**src/rtl/regfile_wb_scheduler_pkg.sv**
```systemverilog
// Shared register-file definitions for the writeback scheduler and its users.
package regfile_pkg;

    localparam int REG_AW = 5;
    localparam int REG_DW = 32;
    localparam logic [REG_AW-1:0] REG_ZERO = 5'd0;

    typedef struct packed {
        logic [REG_AW-1:0] rd;
        logic [REG_DW-1:0] data;
    } wb_req_t;

endpackage

```
**src/rtl/regfile_wb_scheduler_rr_arbiter.sv**
```systemverilog
// N-wide round-robin arbiter: one-hot grant, pointer moves past the winner.
module rr_arbiter #(
    parameter int N = 2
) (
    input  logic         clk,
    input  logic         reset,
    input  logic [N-1:0] req,
    output logic [N-1:0] grant
);

    localparam int PW = (N > 1) ? $clog2(N) : 1;

    logic [PW-1:0] ptr;
    logic [PW-1:0] ptr_nxt;
    logic [N-1:0]  mask;
    logic [N-1:0]  hi;

    // Requests at or above the pointer win; otherwise wrap to the lowest.
    always_comb begin
        mask    = '0;
        grant   = '0;
        ptr_nxt = ptr;
        for (int i = 0; i < N; i++)
            mask[i] = (i >= int'(ptr));
        hi = req & mask;
        for (int i = N - 1; i >= 0; i--) begin
            if (req[i]) begin
                grant    = '0;
                grant[i] = 1'b1;
                ptr_nxt  = PW'((i + 1) % N);
            end
        end
        if (|hi) begin
            for (int i = N - 1; i >= 0; i--) begin
                if (hi[i]) begin
                    grant    = '0;
                    grant[i] = 1'b1;
                    ptr_nxt  = PW'((i + 1) % N);
                end
            end
        end
    end

    always_ff @(posedge clk or negedge reset) begin
        if (!reset)
            ptr <= '0;
        else
            ptr <= ptr_nxt;
    end

endmodule

```
**src/rtl/regfile_wb_scheduler.sv**
```systemverilog
// Round-robin writeback port sharing with a per-register busy scoreboard.
// Optional WB_FORWARD_EN adds commit-cycle forwarding of source operands.
module regfile_wb_scheduler
    import regfile_pkg::*;
#(
    parameter int NREQ = 2,
    parameter int AW   = REG_AW,
    parameter int DW   = REG_DW
) (
    input  logic             clk,
    input  logic             reset,
    input  logic             issue_valid,
    input  logic [AW-1:0]    issue_rd,
    output logic             issue_ready,
    input  logic [NREQ-1:0]  req_valid,
    input  logic [NREQ*AW-1:0] req_rd,
    input  logic [NREQ*DW-1:0] req_data,
    output logic [NREQ-1:0]  req_ready,
    input  logic [AW-1:0]    rs1,
    input  logic [AW-1:0]    rs2,
    output logic             rs1_busy,
    output logic             rs2_busy,
`ifdef WB_FORWARD_EN
    output logic             rs1_fwd,
    output logic             rs2_fwd,
    output logic [DW-1:0]    fwd_data,
`endif
    output logic             regWrite,
    output logic [AW-1:0]    writeRegister,
    output logic [DW-1:0]    writeData,
    output logic             wb_orphan
);

    localparam int NREG = 1 << AW;

    logic [NREQ-1:0] grant;
    logic            sel_any;
    wb_req_t         sel;
    wb_req_t         wb_q;
    logic            reg_write;
    logic [NREG-1:0] busy;
    logic [NREG-1:0] busy_nxt;
    logic            orphan;
    logic            commit_hit;
    logic            issue_fire;

    rr_arbiter #(.N(NREQ)) u_arb (
        .clk   (clk),
        .reset (reset),
        .req   (req_valid),
        .grant (grant)
    );

    assign req_ready = grant;
    assign sel_any   = |grant;

    always_comb begin
        sel = '0;
        for (int i = 0; i < NREQ; i++) begin
            if (grant[i]) begin
                sel.rd   = req_rd[i*AW +: AW];
                sel.data = req_data[i*DW +: DW];
            end
        end
    end

    // x0 writes complete the handshake but never reach the register file.
    always_ff @(posedge clk or negedge reset) begin
        if (!reset) begin
            reg_write <= 1'b0;
            wb_q      <= '0;
        end else begin
            reg_write <= sel_any && (sel.rd != REG_ZERO);
            if (sel_any)
                wb_q <= sel;
        end
    end

    assign regWrite      = reg_write;
    assign writeRegister = wb_q.rd;
    assign writeData     = wb_q.data;

    assign commit_hit  = reg_write && (wb_q.rd == issue_rd);
    assign issue_ready = !busy[issue_rd] || commit_hit;
    assign issue_fire  = issue_valid && issue_ready && (issue_rd != REG_ZERO);

    // A new issue outranks the commit clearing the same register.
    always_comb begin
        busy_nxt = busy;
        if (reg_write)
            busy_nxt[wb_q.rd] = 1'b0;
        if (issue_fire)
            busy_nxt[issue_rd] = 1'b1;
    end

    always_ff @(posedge clk or negedge reset) begin
        if (!reset) begin
            busy   <= '0;
            orphan <= 1'b0;
        end else begin
            busy <= busy_nxt;
            if (reg_write && !busy[wb_q.rd])
                orphan <= 1'b1;
        end
    end

    assign wb_orphan = orphan;

`ifdef WB_FORWARD_EN
    assign rs1_fwd  = reg_write && (wb_q.rd == rs1) && (rs1 != REG_ZERO);
    assign rs2_fwd  = reg_write && (wb_q.rd == rs2) && (rs2 != REG_ZERO);
    assign fwd_data = wb_q.data;
    assign rs1_busy = busy[rs1] && (rs1 != REG_ZERO) && !rs1_fwd;
    assign rs2_busy = busy[rs2] && (rs2 != REG_ZERO) && !rs2_fwd;
`else
    assign rs1_busy = busy[rs1] && (rs1 != REG_ZERO);
    assign rs2_busy = busy[rs2] && (rs2 != REG_ZERO);
`endif

endmodule
```
**config.mk**
```make
export PLATFORM = ihp-sg13g2
export DESIGN_NAME = regfile_wb_scheduler
export DESIGN_NICKNAME = d
export VERILOG_FILES = /design/src/rtl/regfile_wb_scheduler_pkg.sv /design/src/rtl/regfile_wb_scheduler_rr_arbiter.sv /design/src/rtl/regfile_wb_scheduler.sv
export SDC_FILE = /design/constraint.sdc
export NUM_CORES = 1
export LEC_CHECK = 0
export ABC_AREA = 1
export BUFFER_PORTS_ARGS = -buffer_cell sg13g2_buf_2
export CAP_MARGIN = 5
export CORE_MARGIN = 20
export CORE_UTILIZATION = 45
export CTS_CLUSTER_DIAMETER = 80
export DETAILED_ROUTE_END_ITERATION = 10
export PLACE_DENSITY = 0.72
export SLEW_MARGIN = 25
export SYNTH_ARGS = -nofsm -noshare
export SYNTH_HDL_FRONTEND = slang
export SYNTH_SLANG_ARGS = --single-unit
```
**constraint.sdc**
```tcl
create_clock -name clk -period 2.8 [get_ports clk]
set_input_delay 0.14 -clock clk [delete_from_list [all_inputs] [get_ports clk]]
set_output_delay 0.14 -clock clk [all_outputs]
set_load 0.02 [all_outputs]
```
==> metrics.md <==
| Metric | Value |
|---|---|
| DRC marker count from the first detailed-route iteration | 494 |
| Ratio of routed vias to standard cells | 6.68 |
| Power density over the cells | 385 mW/mm2 |
| Type of origin of the critical path | flop |
| Vias in the first global route | 5,184 |
| I/O pin cnt | 138 |
| Library cells used by synthesis | 29 |
| Antenna cell count | 0 |
| # setup viols final | 0 |
| Leading cell types by count after synthesis | 93 x nand2_1, 72 x dfrbpq_1, 66 x o21ai_1 |
| Starting density of the core | 46.1% |
| Initial antenna violation count | 0 |
| Total Power | 4040 uW |
| Tightest slew margin relative to the limit | 87.4% |
| Number of core rows | 36 |
| Data required time of the critical path | 2.66 ns |
| Peak-usage layer in the global routing report | Metal2 |
| Share of the synthesized area in the top cell type | 40.6% |
| Hold Path Class | in2reg |
| Area of the core | 0.0189 mm2 |
| Final-report hold violation count | 0 |
| Largest net degree at the start of global routing | 17 |
| Clock share of power | 29.9% |
| Routed len/inst | 30.1 um |
| Worst Path Class, Setup | reg2out |
| Routing usage on Metal3 | 16.6% |
| Total setup buffers inserted after CTS | 0 |
| Cell type with the largest total area after synthesis | dfrbpq_1 |
| Cell at the root of the clock tree | buf_8 |
| Final worst clock skew | 0.00288 ns |
| Leading cell types by total area after synthesis | dfrbpq_1 41%, nand2_1 7.8%, o21ai_1 6.9%, a22oi_1 6.7%, nand3_1 5.8% |
| CTS H-Tree Depth | 4 |
| Instance area at placement | 0.00970 mm2 |
| Vertical die dimension | 179 um |
| Global routing Metal2 resource utilization | 22.5% |
| Routability Congestion | 0.629 |
| Reg2Reg Depth | 10 |
| Hold depth | 3 |
| WHS | 0.0419 ns |
| Wire length of the first global-routing pass | 35,700 um |
| Post-detailed-routing wire length | 24,000 um |
| Clock tree buffer depth | 2 |
| Post-Syn Instances | 629 |
| Final critical-path required period | 1.65 ns |
| DRC | 0 |
| Die outline width | 179 um |
| Hold buffer count at CTS | 0 |
| Max-fanout violation count | 1 |
| Synthesized area divided by synthesized cell count | 13.8 um2 |
| Source-to-sink clock delay at the later pin of the worst-skew pair | 0.29 ns |
| CTS clk-pin slew, worst paths | 0.03 ns |
| # Max-Cap Violations | 0 |
| Remaining Overflow, GRT | 0 |
| CP Max Fanout | 8 |
| Switching power of the nets | 1110 uW |
| Synth Flop Type | dfrbpq_1 |
| Drt first pass iters | 5 |
| Post-synthesis to final-layout area growth | 20.7% |
| Flip-flop and latch count after synthesis | 72 |
| IR drop worst, VDD | 4620 uV |
| Routed via count | 5,327 |
| Measured slew at the worst slew-check pin | 0.317 ns |
| Setup repair after global routing missed its margin | false |
| Worst endpoint data arrival time | 1.51 ns |
| Number of instances resized during post-cts repair | 0 |
| Post-DRT Antenna Nets | 0 |
| Most common cell in the netlist | nand2_1 |
| Type of destination of the critical path | output pin |
| Global router's overall resource usage | 10.1% |
| Nets in the synthesized netlist | 723 |
| Fraction of final layout cells with drive strength greater than 1 | 26.3% |
| Metal4 routing resource usage after global routing | 2.16% |
| Clock tree from TritonCTS | done |
| TritonCTS buffer count | 17 |
| Total Die Area | 0.0321 mm2 |
| Number of clock sinks | 72 |
| Syn. warnings | 1 |
| Reg2reg setup slack | 1.28 ns |
| Post-Layout Inst Area | 0.0105 mm2 |
| Leakage | 0.583 uW |
| Violated checks | max-fanout violations |
| Number of nets in the layout | 885 |
| Switching Share | 27.4% |
| Setup TNS after final layout | 0 ns |
| Logic gate share of total power | 20.2% |
| Sequential cell fraction of total power | 49.9% |
| Fin crit share | 58.8% |
| Count of input and output buffers | 137 |
| Outcome | finished, violations left |
| Netlist Area Pre-Place | 0.00870 mm2 |
| Sequential fraction of the synthesis area | 40.6% |
| Total number of tap cells | 0 |
| Internal power summed over all cells | 2930 uW |
| Post-detailed-placement half-perimeter wirelength | 19,400 um |
| Fmax | 0.608 GHz |
| Max-slew violation count | 0 |
sequential cells by signal, summed over array words and instances, names as in the netlist:
name / count
writeData: 32
u_arb.ptr: 1
busy: 32
writeRegister: 5
wb_orphan: 1
regWrite: 1
path summary, 6_finish.rpt:
path,endpoint,from
setup / recovery,issue_ready,writeRegister[2]
hold / removal,writeData[11],req_data[43]
setup reg to reg,busy[1],writeRegister[2]
hold reg to reg,wb_orphan,wb_orphan
max in group asynchronous,writeData[4],reset
min in group asynchronous,writeData[15],reset
critical path: stages (launching register included):
cell	delay, ns
dfrbpq_1	0.25
inv_2	0.08
nor2_1	0.05
a21o_2	0.13
a21oi_1	0.07
nand4_1	0.16
nand2_2	0.11
buf_1	0.20
buf_2	0.16
power groups by stage:
stage / Sequential [uW] / Combinational (uW) / Clock [uW]
finish: 2010 / 814 / 1210
global route: 2040 / 890 / 1270
CTS: 2010 / 804 / 1220
detailed placement: 2020 / 800 / 0
global placement: 2010 / 782 / 0
floorplan: 1920 / 544 / 0
layout make-up:
class                      count  area (um2)
clock buffer                  17         749
clock inverter                 8        43.5
fill                        1105        8380
inverter                      53         325
multi-input combinational    455        4210
sequential                    72        3530
timing repair buffer         192        1640
kinds of logic (layout without fill, tap and decap cells):
| kind of cell | count (synthesis) | count (layout) | synth area share, % |
|---|---|---|---|
| simple gates | 288 | 288 | 29.4 |
| compound gates | 167 | 167 | 19.0 |
| buf+inv | 102 | 270 | 11.1 |
| flops | 72 | 72 | 40.6 |
metal layers:
metal	vias up	wire, um
Metal5	-	101
Metal4	17	2440
Metal3	325	11000
Metal2	2418	10400
Metal1	2567	-
cell usage in the layout (no fill, tap or decap), types with 12 or more instances in the layout:
| cell | instances |
|---|---|
| a21oi_1 | 39 |
| nor2_1 | 41 |
| buf_2 | 137 |
| nand3_1 | 56 |
| inv_1 | 53 |
| nand4_1 | 33 |
| a22oi_1 | 54 |
| o21ai_1 | 66 |
| buf_1 | 55 |
| nand2_1 | 93 |
| buf_16 | 16 |
| nand2_2 | 12 |
| dfrbpq_1 | 72 |
| nor2_2 | 25 |
stage by stage:
step	utilization (%)	std cells	worst slack (ns)
final	55.6	797	1.15
after global routing	55.6	797	1.02
after CTS	55.6	797	1.15
after detailed placement	51.4	772	1.07
after global placement	51.4	772	1.15
after floorplan	-	629	1.66
Power figures use the tool's default switching activity.
